File: config.mk
export PLATFORM = asap7
export DESIGN_NAME = mem_port_arbiter
export DESIGN_NICKNAME = d
export VERILOG_FILES = /design/src/rtl/mem_arb_pkg.sv /design/src/rtl/mem_port_arbiter_rr_pick2.sv /design/src/rtl/mem_port_arbiter.sv
export SDC_FILE = /design/constraint.sdc
export NUM_CORES = 1
export LEC_CHECK = 0
export BUFFER_PORTS_ARGS = -buffer_cell BUFx2_ASAP7_75t_R
export CAP_MARGIN = 20
export CORE_MARGIN = 2
export CORE_UTILIZATION = 37
export CORNER = WC
export CTS_BUF_LIST = BUFx2_ASAP7_75t_R
export CTS_CLUSTER_SIZE = 28
export DETAILED_ROUTE_END_ITERATION = 8
export PLACE_DENSITY = 0.89
export REMOVE_ABC_BUFFERS = 1
export SYNTH_ARGS = -nofsm -noshare
export SYNTH_HDL_FRONTEND = slang
export SYNTH_HIERARCHICAL = 1
export SYNTH_MINIMUM_KEEP_SIZE = 0
export SYNTH_SLANG_ARGS = --single-unit
File: constraint.sdc
# times in ps, capacitances in fF
create_clock -name clk -period 614 [get_ports clk]
set_clock_uncertainty 15 [all_clocks]
set_input_delay 61.4 -clock clk [delete_from_list [all_inputs] [get_ports clk]]
set_output_delay 61.4 -clock clk [all_outputs]
set_load 0.5 [all_outputs]
File: src/rtl/mem_arb_pkg.sv
// Shared types and constants for the two-master data-memory port arbiter.
package mem_arb_pkg;

   typedef enum logic {
      IDLE    = 1'b0,
      RD_WAIT = 1'b1
   } arb_state_t;

   localparam int M_CORE = 0;
   localparam int M_AUX  = 1;

   // Wide enough to hold RD_LAT-1 for the largest supported latency (7).
   localparam int CNT_W = 3;

   function automatic logic [31:0] sat_inc32(input logic [31:0] v);
      return (v == 32'hFFFF_FFFF) ? v : v + 32'd1;
   endfunction

endpackage

File: src/rtl/mem_port_arbiter_rr_pick2.sv
// rr_pick2: combinational two-way round-robin picker; on contention the
// requester that did not win last time is chosen.
module rr_pick2 (
   input  logic [1:0] i_req,
   input  logic       i_last,
   input  logic       i_enable,
   output logic [1:0] o_gnt,
   output logic       o_winner
);

   always_comb begin
      o_gnt    = 2'b00;
      o_winner = 1'b0;
      if (i_enable) begin
         case (i_req)
            2'b01: begin
               o_gnt    = 2'b01;
               o_winner = 1'b0;
            end
            2'b10: begin
               o_gnt    = 2'b10;
               o_winner = 1'b1;
            end
            2'b11: begin
               o_winner = ~i_last;
               o_gnt    = i_last ? 2'b01 : 2'b10;
            end
            default: begin
               o_gnt    = 2'b00;
               o_winner = 1'b0;
            end
         endcase
      end
   end

endmodule

File: src/rtl/mem_port_arbiter.sv
// Shares one data-memory port between the core (master 0) and a loader/debug
// master (master 1). Optional perf counters are enabled with ARB_PERF_EN.
module mem_port_arbiter
   import mem_arb_pkg::*;
#(
   parameter int ADDR_W = 16,
   parameter int DATA_W = 32,
   parameter int RD_LAT = 1
) (
   input  logic              clk,
   input  logic              rst,
   input  logic              m0_req,
   input  logic              m0_we,
   input  logic [ADDR_W-1:0] m0_addr,
   input  logic [DATA_W-1:0] m0_wdata,
   output logic              m0_gnt,
   output logic              m0_rvalid,
   output logic [DATA_W-1:0] m0_rdata,
   input  logic              m1_req,
   input  logic              m1_we,
   input  logic [ADDR_W-1:0] m1_addr,
   input  logic [DATA_W-1:0] m1_wdata,
   output logic              m1_gnt,
   output logic              m1_rvalid,
   output logic [DATA_W-1:0] m1_rdata,
   output logic              mem_we,
   output logic [ADDR_W-1:0] mem_address,
   output logic [DATA_W-1:0] mem_writeData,
   input  logic [DATA_W-1:0] mem_readData,
   output logic              o_dbg_state
`ifdef ARB_PERF_EN
   ,
   output logic [31:0]       perf_gnt0,
   output logic [31:0]       perf_gnt1,
   output logic [31:0]       perf_conflict
`endif
);

   generate
      if (RD_LAT < 1 || RD_LAT > 7) begin : g_bad_rd_lat
         $error("mem_port_arbiter: RD_LAT must be in 1..7");
      end
   endgenerate

   localparam logic [CNT_W-1:0] LOAD_CNT = CNT_W'(RD_LAT - 1);

   // Handshake: a master holds req/we/addr/wdata until it sees gnt high in
   // the same cycle; that cycle is the transfer. Read data comes back as a
   // one-cycle rvalid pulse RD_LAT cycles later on the owning master only.

   arb_state_t       r_state;
   arb_state_t       w_next_state;
   logic             r_owner;
   logic             w_next_owner;
   logic [CNT_W-1:0] r_cnt;
   logic [CNT_W-1:0] w_next_cnt;
   logic             r_last;
   logic             w_next_last;

   logic             w_return;
   logic             w_grant_ok;
   logic [1:0]       w_gnt;
   logic             w_winner;
   logic             w_any_gnt;
   logic             w_sel_we;
   logic             w_rv;

   assign w_return   = (r_state == RD_WAIT) && (r_cnt == '0);
   assign w_grant_ok = !rst && ((r_state == IDLE) || w_return);
   assign w_any_gnt  = |w_gnt;
   assign w_sel_we   = w_winner ? m1_we : m0_we;
   assign w_rv       = w_return && !rst;

   rr_pick2 u_pick (
      .i_req    ({m1_req, m0_req}),
      .i_last   (r_last),
      .i_enable (w_grant_ok),
      .o_gnt    (w_gnt),
      .o_winner (w_winner)
   );

   always_ff @(posedge clk) begin
      if (rst) begin
         r_state <= IDLE;
         r_owner <= 1'b0;
         r_cnt   <= '0;
         r_last  <= 1'b1;
      end else begin
         r_state <= w_next_state;
         r_owner <= w_next_owner;
         r_cnt   <= w_next_cnt;
         r_last  <= w_next_last;
      end
   end

   always_comb begin
      w_next_state = r_state;
      w_next_owner = r_owner;
      w_next_cnt   = r_cnt;
      w_next_last  = r_last;
      if (w_any_gnt) begin
         w_next_last = w_winner;
         if (!w_sel_we) begin
            w_next_state = RD_WAIT;
            w_next_owner = w_winner;
            w_next_cnt   = LOAD_CNT;
         end else begin
            w_next_state = IDLE;
         end
      end else if (w_return) begin
         w_next_state = IDLE;
      end else if (r_state == RD_WAIT) begin
         w_next_cnt = r_cnt - 1'b1;
      end
   end

   always_comb begin
      m0_gnt        = w_gnt[M_CORE];
      m1_gnt        = w_gnt[M_AUX];
      mem_we        = 1'b0;
      mem_address   = '0;
      mem_writeData = '0;
      if (w_any_gnt) begin
         mem_we        = w_sel_we;
         mem_address   = w_winner ? m1_addr  : m0_addr;
         mem_writeData = w_winner ? m1_wdata : m0_wdata;
      end
      m0_rvalid   = w_rv && (r_owner == 1'b0);
      m1_rvalid   = w_rv && (r_owner == 1'b1);
      m0_rdata    = m0_rvalid ? mem_readData : '0;
      m1_rdata    = m1_rvalid ? mem_readData : '0;
      o_dbg_state = r_state;
   end

`ifdef ARB_PERF_EN
   logic [31:0] r_perf_gnt0;
   logic [31:0] r_perf_gnt1;
   logic [31:0] r_perf_conflict;
   logic        w_conflict;

   // Contention cycles plus cycles where a request waits behind a read.
   assign w_conflict = (m0_req && m1_req) ||
                       ((m0_req || m1_req) && (r_state == RD_WAIT) && !w_return);

   always_ff @(posedge clk) begin
      if (rst) begin
         r_perf_gnt0     <= '0;
         r_perf_gnt1     <= '0;
         r_perf_conflict <= '0;
      end else begin
         if (w_gnt[M_CORE]) r_perf_gnt0 <= sat_inc32(r_perf_gnt0);
         if (w_gnt[M_AUX])  r_perf_gnt1 <= sat_inc32(r_perf_gnt1);
         if (w_conflict)    r_perf_conflict <= sat_inc32(r_perf_conflict);
      end
   end

   assign perf_gnt0     = r_perf_gnt0;
   assign perf_gnt1     = r_perf_gnt1;
   assign perf_conflict = r_perf_conflict;
`endif

endmodule

==> qor.json, run 1 <==
{
  "outcome": {
    "outcome": "finished clean"
  },
  "logic_synthesis": {
    "syn_area_um2": 27.27,
    "synth_warnings": 33,
    "synth_seq_area_share_pct": 6.417,
    "ys_ff_latch": 6,
    "syn_avg_cell_area_um2": 0.09668,
    "netlist-cell-type-count": 24,
    "postSynthCellCount": 282
  },
  "power": {
    "total_leakage_power_nw": 835.2,
    "switching_share_pct": 31.27,
    "power.share.sequential_pct": 16.1,
    "report.power.total_mw": 0.06079,
    "cellPowerDensity_nw_per_um2": 1330,
    "p_switching_mw": 0.01901,
    "irDropWorstVdd_v": 0.0004015,
    "internal_power_mw": 0.04095,
    "share_clk_of_total_power_pct": 11.7,
    "power.combinational.fraction_pct": 72.2
  },
  "sta": {
    "fin_crit_ps": 596.7,
    "final.period_utilization_pct": 97.18,
    "timing.final.max_slew_violations": 0,
    "timing_hold_violations_final": 0,
    "timing.slew.headroom_pct": 39.85,
    "holdWs_ps": 25.28,
    "worst_pin_slew_ps": 192.5,
    "fmax_mhz": 1676,
    "finalSetupViolations": 0,
    "setup_slack_ps": 17.30,
    "rsz0062_at_grt": "no"
  },
  "critical_path": {
    "reg_to_reg_endpoint": "r_cnt[1]",
    "timing.critical_path.from_type": "register",
    "cp.arrival_ps": 520,
    "timing.critical_path.required_ps": 538,
    "timing.rr.start": "r_cnt[1]",
    "r2r_setup_slack_ps": 73,
    "critical_path.endpoint_type": "output port",
    "worst-setup-path-type": "reg -> out",
    "r2r_cells": 8,
    "cp_max_fo": 31
  },
  "floorplan": {
    "die_x_um": 12.58,
    "die_area_um2": 158.4,
    "die_ht_um": 12.58,
    "rows": 31,
    "core_um2": 71.41,
    "floorplan.initialDensity_pct": 38.18,
    "design.portCount": 252
  },
  "routing": {
    "drt-vias-per-instance": 5.579,
    "drt.antenna.violating_nets": 0,
    "drc": 0,
    "dr_total_vias": 3247,
    "drt_pass1_iterations": 2,
    "drt-wirelength-per-cell_um": 2.230,
    "routed_wirelength_mm": 1.298,
    "drt_iter0_markers": 55
  },
  "clock_tree": {
    "cts.sinks": 6,
    "cts_tree": "done",
    "worst_case_clock_buffer_depth": 2,
    "post_cts_hold_buffer_count": 0,
    "worst_setup_hold_path_clk_slew_ps": 20,
    "ctsRootBufferMaster": "BUFx2_ASAP7_75t_R",
    "tritoncts.num_buffers": 3,
    "clock_insertion_delay_at_the_later_pin_of_the_skew_report_ps": 53,
    "clock_tree.htree_level_count": 1
  },
  "place": {
    "number_of_cells_in_the_design_after_placement": 576,
    "port-buffer-count": 251,
    "place_congestion": 0.6099,
    "place.detailed.hpwl_mm": 1.202,
    "post-place-ws_ps": 65.94
  },
  "min_path": {
    "holdPathEnd": "o_dbg_state",
    "hold_path_startpoint": "rst",
    "holdPathStages": 2,
    "timing.hold.worst.class": "in -> reg"
  },
  "global_route": {
    "grt_start_max_net_pins": 34,
    "global_route.overflow_total": 0,
    "grt_pass1_vias": 3202,
    "grt_first_pass_wirelength_mm": 1.900,
    "grt_util_all_layers_pct": 9.453
  },
  "final_layout": {
    "num_antenna_cells": 0,
    "mostFrequentLayoutCells": "261 x BUFx2_ASAP7_75t_R, 152 x AND2x2_ASAP7_75t_R, 50 x AO21x1_ASAP7_75t_R",
    "nNetsFinal": 656,
    "n_fill_cell": 403,
    "layout.cells.most_common": "BUFx2_ASAP7_75t_R",
    "flow.area_growth_from_synthesis_pct": 67.59,
    "final_cell_count_no_fill": 582,
    "final_layout_size_suffix_gt1_share_pct": 84.62
  },
  "job": {
    "timing.max_cap.violations": 0
  }
}
==> stage by stage <==
| stage | TNS [ps] | util, % | instance area [um2] |
|---|---|---|---|
| final | 0 | 63.99 | 45.69 |
| after global routing | 0 | 63.99 | 45.69 |
| after CTS | 0 | 63.68 | 45.48 |
| after detailed placement | 0 | 63.37 | 45.26 |
| after global placement | 0 | 63.37 | 45.26 |
| after floorplan | -7196 | - | 24.42 |
==> state kept, by name, indices dropped and copies added (netlist names) <==
signal       flops
r_owner          1
r_cnt            3
o_dbg_state      1
r_last           1
==> cell type report <==
cell class                 count  area [um2]  share of cell area [%]
timing repair buffer         261       19.25                   42.12
sequential                     6       1.750                   3.829
inverter                       9      0.4082                  0.8934
multi-input combinational    241       22.26                   48.72
clock buffer                   3      0.2187                  0.4786
tap                           62       1.808                   3.957
==> power groups by stage <==
stage | registers (mW) | clock network [mW] | logic, mW
final | 0.00981 | 0.00712 | 0.0439
after global routing | 0.00983 | 0.00744 | 0.0464
after CTS | 0.00982 | 0.00711 | 0.0444
after detailed placement | 0.0101 | 0 | 0.0443
after global placement | 0.0101 | 0 | 0.0438
after floorplan | 0.0100 | 0 | 0.0215
==> timing repair <==
item | 4_1_cts | 5_1_grt
setup endpoints to repair | 0 | 29
resized for setup | 0 | 0
hold endpoints to repair | 0 | 0
setup buffers | 0 | 3
==> critical path, stage by stage, from the launching register on <==
cell	delay [ps]
DFFHQNx1_ASAP7_75t_R	104
AND3x4_ASAP7_75t_R	59
OA21x2_ASAP7_75t_R	39
OA211x2_ASAP7_75t_R	58
OR2x2_ASAP7_75t_R	73
BUFx6f_ASAP7_75t_R	60
AND2x2_ASAP7_75t_R	41
BUFx2_ASAP7_75t_R	30
==> worst max path at each step <==
stage / from / to / slack (ps) / depth (start not counted)
2_1_floorplan: r_cnt[0] / r_cnt[1] / -164 / 7
3_3_place_gp: r_cnt[0] / mem_writeData[22] / 75 / 7
3_5_place_dp: r_cnt[0] / mem_writeData[22] / 66 / 7
4_1_cts: r_cnt[0] / mem_address[0] / 7 / 7
5_1_grt: r_cnt[1] / mem_writeData[22] / 2 / 7
6_report: r_cnt[1] / mem_address[1] / 17 / 7
==> layer usage <==
metal / share of wire (%) / GRT usage, % / routed length, um / up-vias
M7: 0 / 0 / 0 / -
M6: 0 / 0 / 0 / 0
M5: 7.7 / 4.298 / 100 / 2
M4: 31 / 14.96 / 403 / 81
M3: 33 / 14.28 / 425 / 340
M2: 28 / 14.51 / 369 / 1465
M1: - / - / - / 1359
==> synth_stat cells, drive strengths merged <==
cell	count	area (um2)
NOR2	7	0.6124
OAI21	1	0.1166
OR3	1	0.08748
AND3	4	0.4811
AO21	52	4.578
DFFHQN	6	1.750
AND4	2	0.2333
INV	9	0.4082
OR2	1	0.08748
NAND2	2	0.1750
AND2	164	15.05
NOR3	1	0.1604
OA21	1	0.1021
OA211	3	0.3499
BUF	26	2.843
AOI21	2	0.2333
==> cell families (layout without fill, tap and decap cells) <==
kind of cell    Yosys count  count (layout)  share of synthesized area (%)
simple gates            182             182                          61.93
compound gates           59              59                          19.73
buf+inv                  35             273                          11.93
flops                     6               6                          6.417
Note: power is estimated with default switching activity, not from simulation.
==> run 2: changes to the inputs <==
--- a/config.mk
+++ b/config.mk
@@ -5,15 +5,15 @@
 export SDC_FILE = /design/constraint.sdc
 export NUM_CORES = 1
 export LEC_CHECK = 0
-export BUFFER_PORTS_ARGS = -buffer_cell BUFx2_ASAP7_75t_R
 export CAP_MARGIN = 20
 export CORE_MARGIN = 2
-export CORE_UTILIZATION = 37
+export CORE_UTILIZATION = 46
 export CORNER = WC
 export CTS_BUF_LIST = BUFx2_ASAP7_75t_R
 export CTS_CLUSTER_SIZE = 28
 export DETAILED_ROUTE_END_ITERATION = 8
-export PLACE_DENSITY = 0.89
+export DONT_BUFFER_PORTS = 1
+export PLACE_DENSITY = 0.67
 export REMOVE_ABC_BUFFERS = 1
 export SYNTH_ARGS = -nofsm -noshare
 export SYNTH_HDL_FRONTEND = slang
==> run 2 against run 1 <==
  * Critical path depth fell by 1
  * Via count fell by 28%
  * Combinational power fell by 44%
  * Critical endpoint is now mem_writeData[31]
==> qor.json, run 2 (synthesis results as in run 1) <==
{
  "outcome": {
    "outcome": "finished clean"
  },
  "sta": {
    "setup_slack": {"value": 52.92, "unit": "ps", "change": "+35.62 ps"},
    "final.period_utilization": {"value": 91.38, "unit": "%", "change": "-5.8 points"},
    "timing.slew.headroom": {"value": 40.81, "unit": "%", "change": "+0.96 points"},
    "fin_setup_tns": {"value": 0, "unit": "ps", "change": "unchanged"},
    "fin_crit": {"value": 561.1, "unit": "ps", "change": "-35.62 ps"},
    "finalSetupViolations": {"value": 0, "change": "unchanged"},
    "fmax": {"value": 1782, "unit": "MHz", "change": "+6.3%"},
    "timing.final.max_slew_violations": {"value": 0, "change": "unchanged"},
    "holdWs": {"value": 8.370, "unit": "ps", "change": "-16.91 ps"},
    "rsz0062_at_grt": "no",
    "timing_hold_violations_final": {"value": 0, "change": "unchanged"},
    "worst_pin_slew": {"value": 189.4, "unit": "ps", "change": "-3.062 ps"}
  },
  "final_layout": {
    "num_antenna_cells": {"value": 0, "change": "unchanged"},
    "largest_register_ffs": {"value": 3, "change": "unchanged"},
    "final_core_utilization": {"value": 48.38, "unit": "%", "change": "-16 points"},
    "n_fill_cell": {"value": 313, "change": "-22%"},
    "final_layout_size_suffix_gt1_share": {"value": 70.08, "unit": "%", "change": "-15 points"},
    "final_cell_count_no_fill": {"value": 318, "change": "-45%"},
    "final_area": {"value": 26.86, "unit": "um2", "change": "-41%"},
    "nNetsFinal": {"value": 400, "change": "-39%"},
    "largest_register": "r_cnt",
    "layout.cells.most_common": "AND2x2_ASAP7_75t_R",
    "mostFrequentLayoutCells": "152 x AND2x2_ASAP7_75t_R, 50 x AO21x1_ASAP7_75t_R, 12 x AND2x4_ASAP7_75t_R",
    "flow.area_growth_from_synthesis_pct": -1.499
  },
  "critical_path": {
    "worst_path_largest_cell_delay": {"value": 107, "unit": "ps", "change": "+3 ps"},
    "timing.critical_path.from_type": "register",
    "cp_max_fo": {"value": 19, "change": "-39%"},
    "cp.depth": {"value": 6, "change": "-1"},
    "timing.critical_path.required": {"value": 538, "unit": "ps", "change": "about the same"},
    "crit_path_top_delay_cell": "DFFHQNx1_ASAP7_75t_R",
    "timing.critical_path.cells": "AND3x4 > OA21x2 > AND3x2 > OR2x6 > BUFx2 > AND2x2",
    "setup.worst_path.end": "mem_writeData[31]",
    "timing.rr.start": "r_cnt[0]",
    "kind_of_cell_adding_the_most_delay_to_the_critical_path": "simple AND/OR/NAND/NOR gates",
    "r2r_cells": {"value": 8, "change": "unchanged"},
    "reg_to_reg_endpoint": "r_cnt[1]",
    "startpoint": "r_cnt[0]",
    "worst-setup-path-type": "reg -> out",
    "critical_path.endpoint_type": "output port",
    "r2r_setup_slack": {"value": 91, "unit": "ps", "change": "+18 ps"},
    "cp.arrival": {"value": 485, "unit": "ps", "change": "-36 ps"},
    "critical_path.n_buffers_inverters": {"value": 1, "change": "-1"}
  },
  "power": {
    "report.power.total": {"value": 0.04129, "unit": "mW", "change": "-32%"},
    "cellPowerDensity": {"value": 1537, "unit": "nW/um2", "change": "+16%"},
    "total_leakage_power": {"value": 477.1, "unit": "nW", "change": "-43%"},
    "irDropWorstVdd": {"value": 0.0003115, "unit": "V", "change": "-22%"}
  },
  "routing": {
    "drt.antenna.violating_nets": {"value": 0, "change": "unchanged"},
    "routed_wirelength": {"value": 1.086, "unit": "mm", "change": "-16%"},
    "drt_pass1_iterations": {"value": 4, "change": "+2"},
    "drc": {"value": 0, "change": "unchanged"},
    "drt-wirelength-per-cell": {"value": 3.415, "unit": "um", "change": "+53%"},
    "drt_iter0_markers": {"value": 85, "change": "+55%"},
    "drt-vias-per-instance": {"value": 7.384, "change": "+32%"},
    "dr_total_vias": {"value": 2348, "change": "-28%"}
  },
  "clock_tree": {
    "cts.sinks": {"value": 6, "change": "unchanged"},
    "ctsRootBufferMaster": "BUFx2_ASAP7_75t_R",
    "tritoncts.num_buffers": {"value": 3, "change": "unchanged"},
    "worst_setup_hold_path_clk_slew": {"value": 20, "unit": "ps", "change": "about the same"},
    "postCtsSetupRepairBufs": {"value": 0, "change": "unchanged"},
    "cts_tree": "done",
    "clock_insertion_delay_at_the_later_pin_of_the_skew_report": {"value": 53, "unit": "ps", "change": "about the same"},
    "clock_tree.htree_level_count": {"value": 1, "change": "unchanged"},
    "worst_case_clock_buffer_depth": {"value": 2, "change": "unchanged"}
  },
  "place": {
    "post_dp_cell_area": {"value": 26.38, "unit": "um2", "change": "-42%"},
    "number_of_cells_in_the_design_after_placement": {"value": 314, "change": "-45%"},
    "post-place-ws": {"value": 59.33, "unit": "ps", "change": "-6.603 ps"},
    "place.detailed.hpwl": {"value": 991.8, "unit": "um", "change": "-17%"},
    "place_congestion": {"value": 0.5982, "change": "-1.9%"},
    "port-buffer-count": {"value": 0, "change": "-100%"}
  },
  "floorplan": {
    "floorplan.initialDensity": {"value": 49.12, "unit": "%", "change": "+11 points"},
    "die_ht": {"value": 11.70, "unit": "um", "change": "-7.0%"},
    "die_area": {"value": 136.8, "unit": "um2", "change": "-14%"},
    "die_x": {"value": 11.70, "unit": "um", "change": "-7.0%"},
    "design.portCount": {"value": 252, "change": "unchanged"},
    "core": {"value": 55.51, "unit": "um2", "change": "-22%"},
    "rows": {"value": 27, "change": "-13%"}
  },
  "global_route": {
    "global_route.overflow_total": {"value": 0, "change": "unchanged"},
    "grt_first_pass_wirelength": {"value": 1.494, "unit": "mm", "change": "-21%"},
    "grt_start_max_net_pins": {"value": 49, "change": "+44%"},
    "grt_pass1_vias": {"value": 2399, "change": "-25%"},
    "grt_util_all_layers": {"value": 8.831, "unit": "%", "change": "-0.62 points"}
  },
  "min_path": {
    "timing.hold.worst.class": "in -> reg"
  },
  "job": {
    "timing.max_cap.violations": {"value": 0, "change": "unchanged"}
  }
}
run 2: cell count changes in the layout (fill, tap and decap cells not counted):
cell,before,now
INVx4_ASAP7_75t_R,0,1
BUFx2_ASAP7_75t_R,261,6
OR2x6_ASAP7_75t_R,0,1
BUFx6f_ASAP7_75t_R,3,2
AND3x2_ASAP7_75t_R,1,2
OR2x2_ASAP7_75t_R,1,0
AND3x1_ASAP7_75t_R,2,1
INVx2_ASAP7_75t_R,1,0
run 2: repair_timing:
action / in CTS / in global routing
endpoints found under the hold margin: 1 / 0
hold buffers: 1 / 0
resized for setup: 2 / 7
setup endpoints to repair: 15 / 39
run 2: metal layers:
metal	vias up	track usage, %	wire, um
M1	847	-	-
M2	1005	11.35	247
M3	321	14.10	376
M4	175	10.95	245
M5	0	8.693	216
M6	0	0	0
M7	-	0	0
run 2: area by class of cell:
class / count / area, um2 / area share (%)
sequential: 6 / 1.750 / 6.515
clock buffer: 3 / 0.2187 / 0.8143
tap: 54 / 1.575 / 5.863
multi-input combinational: 241 / 22.37 / 83.28
timing repair buffer: 5 / 0.5103 / 1.900
inverter: 9 / 0.4374 / 1.629
run 2: report_power, final:
group / internal (mW) / leakage [nW] / total [mW] / switching [mW]
clock network: 0.00385 / 2.83 / 0.00692 / 0.00307
logic: 0.0139 / 458 / 0.0246 / 0.0102
registers: 0.00953 / 16.0 / 0.00980 / 0.000250
run 2: worst min path at each step:
stage | endpoint | slack (ps) | start | cells after the start
6_report | o_dbg_state | 8 | rst | 2
5_1_grt | o_dbg_state | 5 | rst | 2
4_1_cts | o_dbg_state | 8 | rst | 2
3_5_place_dp | o_dbg_state | 43 | rst | 1
3_3_place_gp | o_dbg_state | 43 | rst | 1
2_1_floorplan | o_dbg_state | 42 | rst | 1
==> run 3: changes to the inputs <==
--- a/config.mk
+++ b/config.mk
@@ -7,13 +7,14 @@
 export LEC_CHECK = 0
 export CAP_MARGIN = 20
 export CORE_MARGIN = 2
-export CORE_UTILIZATION = 46
+export CORE_UTILIZATION = 45
 export CORNER = WC
 export CTS_BUF_LIST = BUFx2_ASAP7_75t_R
 export CTS_CLUSTER_SIZE = 28
 export DETAILED_ROUTE_END_ITERATION = 8
 export DONT_BUFFER_PORTS = 1
-export PLACE_DENSITY = 0.67
+export HOLD_SLACK_MARGIN = 8.0
+export PLACE_DENSITY = 0.66
 export REMOVE_ABC_BUFFERS = 1
 export SYNTH_ARGS = -nofsm -noshare
 export SYNTH_HDL_FRONTEND = slang
==> run 3 against run 2 <==
  * Sequential power about the same
  * First-iteration DRC count down 58%
  * Via count up 0.43%
  * Register-to-register slack worse by 5 ps
  * Sequential cell count unchanged
  * Die area up 1.5%
  * Combinational power about the same
  * Clock power down 3%
  * Maximum frequency down 4.7%
  * Largest power group unchanged
  * Worst hold slack better by 4.4 ps
  * Highest routed layer unchanged
  * Setup slack worse by 27 ps
  * Non-clock buffer count up 3
==> qor.json, run 3 (synthesis results as in run 1) <==
{
  "routing": {
    "routed_wirelength": {"value": 1.074, "unit": "mm", "change": "-1.1%"},
    "m3_wirelength": {"value": 374, "unit": "um", "change": "-0.53%"},
    "drt.antenna.violating_nets": {"value": 0, "change": "unchanged"},
    "drt-vias-per-instance": {"value": 7.300, "change": "-1.1%"},
    "drt_pass1_iterations": {"value": 3, "change": "-1"},
    "drt_iter0_markers": {"value": 36, "change": "-58%"},
    "drc": {"value": 0, "change": "unchanged"},
    "dr_total_vias": {"value": 2358, "change": "+0.43%"},
    "length_of_routed_wiring_on_m2": {"value": 229, "unit": "um", "change": "-7.3%"},
    "m4_length": {"value": 240, "unit": "um", "change": "-2.0%"},
    "drt-wirelength-per-cell": {"value": 3.325, "unit": "um", "change": "-2.6%"}
  },
  "sta": {
    "fin_crit": {"value": 588.5, "unit": "ps", "change": "+27.42 ps"},
    "fin_setup_tns": {"value": 0, "unit": "ps", "change": "unchanged"},
    "timing.slew.headroom": {"value": 41.99, "unit": "%", "change": "+1.2 points"},
    "worst_pin_slew": {"value": 185.6, "unit": "ps", "change": "-3.785 ps"},
    "final.period_utilization": {"value": 95.85, "unit": "%", "change": "+4.5 points"},
    "rsz0062_at_grt": "no",
    "finalSetupViolations": {"value": 0, "change": "unchanged"},
    "timing_hold_violations_final": {"value": 0, "change": "unchanged"},
    "holdWs": {"value": 12.77, "unit": "ps", "change": "+4.402 ps"},
    "fmax": {"value": 1699, "unit": "MHz", "change": "-4.7%"},
    "timing.final.max_slew_violations": {"value": 0, "change": "unchanged"}
  },
  "global_route": {
    "global_route.overflow_total": {"value": 0, "change": "unchanged"},
    "grt_first_pass_wirelength": {"value": 1.476, "unit": "mm", "change": "-1.2%"},
    "grt_start_max_net_pins": {"value": 35, "change": "-29%"},
    "grt_util_all_layers": {"value": 8.680, "unit": "%", "change": "-0.15 points"},
    "grt_pass1_vias": {"value": 2355, "change": "-1.8%"}
  },
  "job": {
    "timing.max_cap.violations": {"value": 0, "change": "unchanged"}
  },
  "critical_path": {
    "reg_to_reg_endpoint": "r_cnt[2]",
    "r2r_cells": {"value": 8, "change": "unchanged"},
    "timing.critical_path.from_type": "register",
    "cp.arrival": {"value": 512, "unit": "ps", "change": "+27 ps"},
    "cp_max_fo": {"value": 25, "change": "+6"},
    "worst-setup-path-type": "reg -> out",
    "critical_path.endpoint_type": "output port",
    "worst_path_largest_cell_delay": {"value": 107, "unit": "ps", "change": "about the same"},
    "r2r_setup_slack": {"value": 86, "unit": "ps", "change": "-5 ps"},
    "timing.critical_path.cells": "AND3x4 > OA21x2 > AND3x1 > INVx2 > BUFx2 > AO21x1 > AND2x2",
    "timing.critical_path.required": {"value": 538, "unit": "ps", "change": "about the same"},
    "kind_of_cell_adding_the_most_delay_to_the_critical_path": "simple AND/OR/NAND/NOR gates",
    "critical_path.n_buffers_inverters": {"value": 2, "change": "+1"},
    "crit_path_top_delay_cell": "DFFHQNx1_ASAP7_75t_R",
    "timing.rr.start": "r_cnt[0]"
  },
  "floorplan": {
    "design.portCount": {"value": 252, "change": "unchanged"},
    "die_x": {"value": 11.78, "unit": "um", "change": "+0.73%"},
    "core": {"value": 58.38, "unit": "um2", "change": "+5.2%"},
    "floorplan.initialDensity": {"value": 46.70, "unit": "%", "change": "-2.4 points"},
    "die_ht": {"value": 11.78, "unit": "um", "change": "+0.73%"},
    "rows": {"value": 28, "change": "+3.7%"},
    "die_area": {"value": 138.8, "unit": "um2", "change": "+1.5%"}
  },
  "clock_tree": {
    "postCtsSetupRepairBufs": {"value": 0, "change": "unchanged"},
    "worst_setup_hold_path_clk_slew": {"value": 17, "unit": "ps", "change": "-3 ps"},
    "worst_case_clock_buffer_depth": {"value": 2, "change": "unchanged"},
    "cts.sinks": {"value": 6, "change": "unchanged"},
    "clock_insertion_delay_at_the_later_pin_of_the_skew_report": {"value": 52, "unit": "ps", "change": "about the same"},
    "tritoncts.num_buffers": {"value": 3, "change": "unchanged"},
    "ctsRootBufferMaster": "BUFx2_ASAP7_75t_R",
    "cts_tree": "done",
    "clock_tree.htree_level_count": {"value": 1, "change": "unchanged"}
  },
  "place": {
    "place.detailed.hpwl": {"value": 987.7, "unit": "um", "change": "-0.41%"},
    "port-buffer-count": {"value": 0, "change": "unchanged"},
    "place_congestion": {"value": 0.5706, "change": "-4.6%"}
  },
  "outcome": {
    "outcome": "finished clean"
  },
  "final_layout": {
    "multi_input_area": {"value": 22.35, "unit": "um2", "change": "about the same"},
    "n_fill_cell": {"value": 310, "change": "-0.96%"},
    "nNetsFinal": {"value": 403, "change": "+0.75%"},
    "num_antenna_cells": {"value": 0, "change": "unchanged"},
    "largest_register_ffs": {"value": 3, "change": "unchanged"},
    "layout.cells.most_common": "AND2x2_ASAP7_75t_R",
    "flow.area_growth_from_synthesis_pct": -0.7500,
    "final_core_utilization": {"value": 46.35, "unit": "%", "change": "-2.0 points"},
    "mostFrequentLayoutCells": "152 x AND2x2_ASAP7_75t_R, 50 x AO21x1_ASAP7_75t_R, 12 x AND2x4_ASAP7_75t_R",
    "largest_register": "r_cnt",
    "layout.area.seq": {"value": 1.750, "unit": "um2", "change": "unchanged"},
    "final_layout_size_suffix_gt1_share": {"value": 70.04, "unit": "%", "change": "about the same"}
  },
  "min_path": {
    "timing.hold.worst.class": "in -> reg",
    "holdPathStages": {"value": 2, "change": "unchanged"},
    "holdPathEnd": "o_dbg_state",
    "hold_path_startpoint": "rst"
  },
  "power": {
    "cellPowerDensity": {"value": 1521, "unit": "nW/um2", "change": "-1.1%"},
    "report.power.total": {"value": 0.04116, "unit": "mW", "change": "-0.30%"},
    "total_leakage_power": {"value": 478.0, "unit": "nW", "change": "+0.19%"},
    "irDropWorstVdd": {"value": 0.0003430, "unit": "V", "change": "+10%"}
  }
}
run 3: changes by cell type in the layout (fill, tap and decap cells not counted):
cell,delta
BUFx2_ASAP7_75t_R,+3
BUFx4f_ASAP7_75t_R,+1
AND3x2_ASAP7_75t_R,-1
INVx4_ASAP7_75t_R,-1
INVx2_ASAP7_75t_R,+1
AND3x1_ASAP7_75t_R,+1
BUFx6f_ASAP7_75t_R,-1
run 3: worst max-delay path by stage:
| stage | slack (ps) | cells after the start | from | end |
|---|---|---|---|---|
| after global routing | 3 | 7 | r_cnt[0] | mem_address[6] |
| after CTS | 19 | 7 | r_cnt[0] | mem_address[6] |
| after global placement | 84 | 7 | r_cnt[0] | r_cnt[1] |
| after detailed placement | 78 | 7 | r_cnt[0] | mem_address[6] |
| final | 25 | 7 | r_cnt[0] | mem_address[14] |
| after floorplan | -164 | 7 | r_cnt[0] | r_cnt[1] |
run 3: final cells by class:
type / count / area share, %
Multi-Input combinational cell: 241 / 82.60
Clock buffer: 3 / 0.8082
Tap cell: 56 / 6.034
Inverter: 9 / 1.509
Timing Repair Buffer: 8 / 2.586
Sequential cell: 6 / 6.466
run 3: through the flow:
stage                     cell area, um2  worst slack (ps)  instances
after floorplan                    24.42            -163.9        256
after global placement             26.65             83.77        319
after detailed placement           26.65             78.13        319
after CTS                          26.94             18.86        323
after global routing               27.06             3.023        323
final                              27.06             25.49        323
run 3: layer usage:
layer  vias up  part of all wire [%]  global-route usage [%]
M7           -                     0                       0
M6           0                     0                       0
M5           0                    21                   8.955
M4         194                    22                   10.83
M3         327                    35                   14.28
M2         984                    21                   10.28
M1         853                     -                       -
run 3: power by group:
part / switching (mW) / internal [mW]
Clock: 0.00288 / 0.00384
Sequential: 0.000240 / 0.00954
Combinational: 0.0102 / 0.0140
Total: 0.0133 / 0.0274
run 3: timing repair:
action,4_1_cts,5_1_grt
endpoints found under the hold margin,1,0
setup endpoints to repair,0,3
hold buffers,1,0
resized for setup,0,2
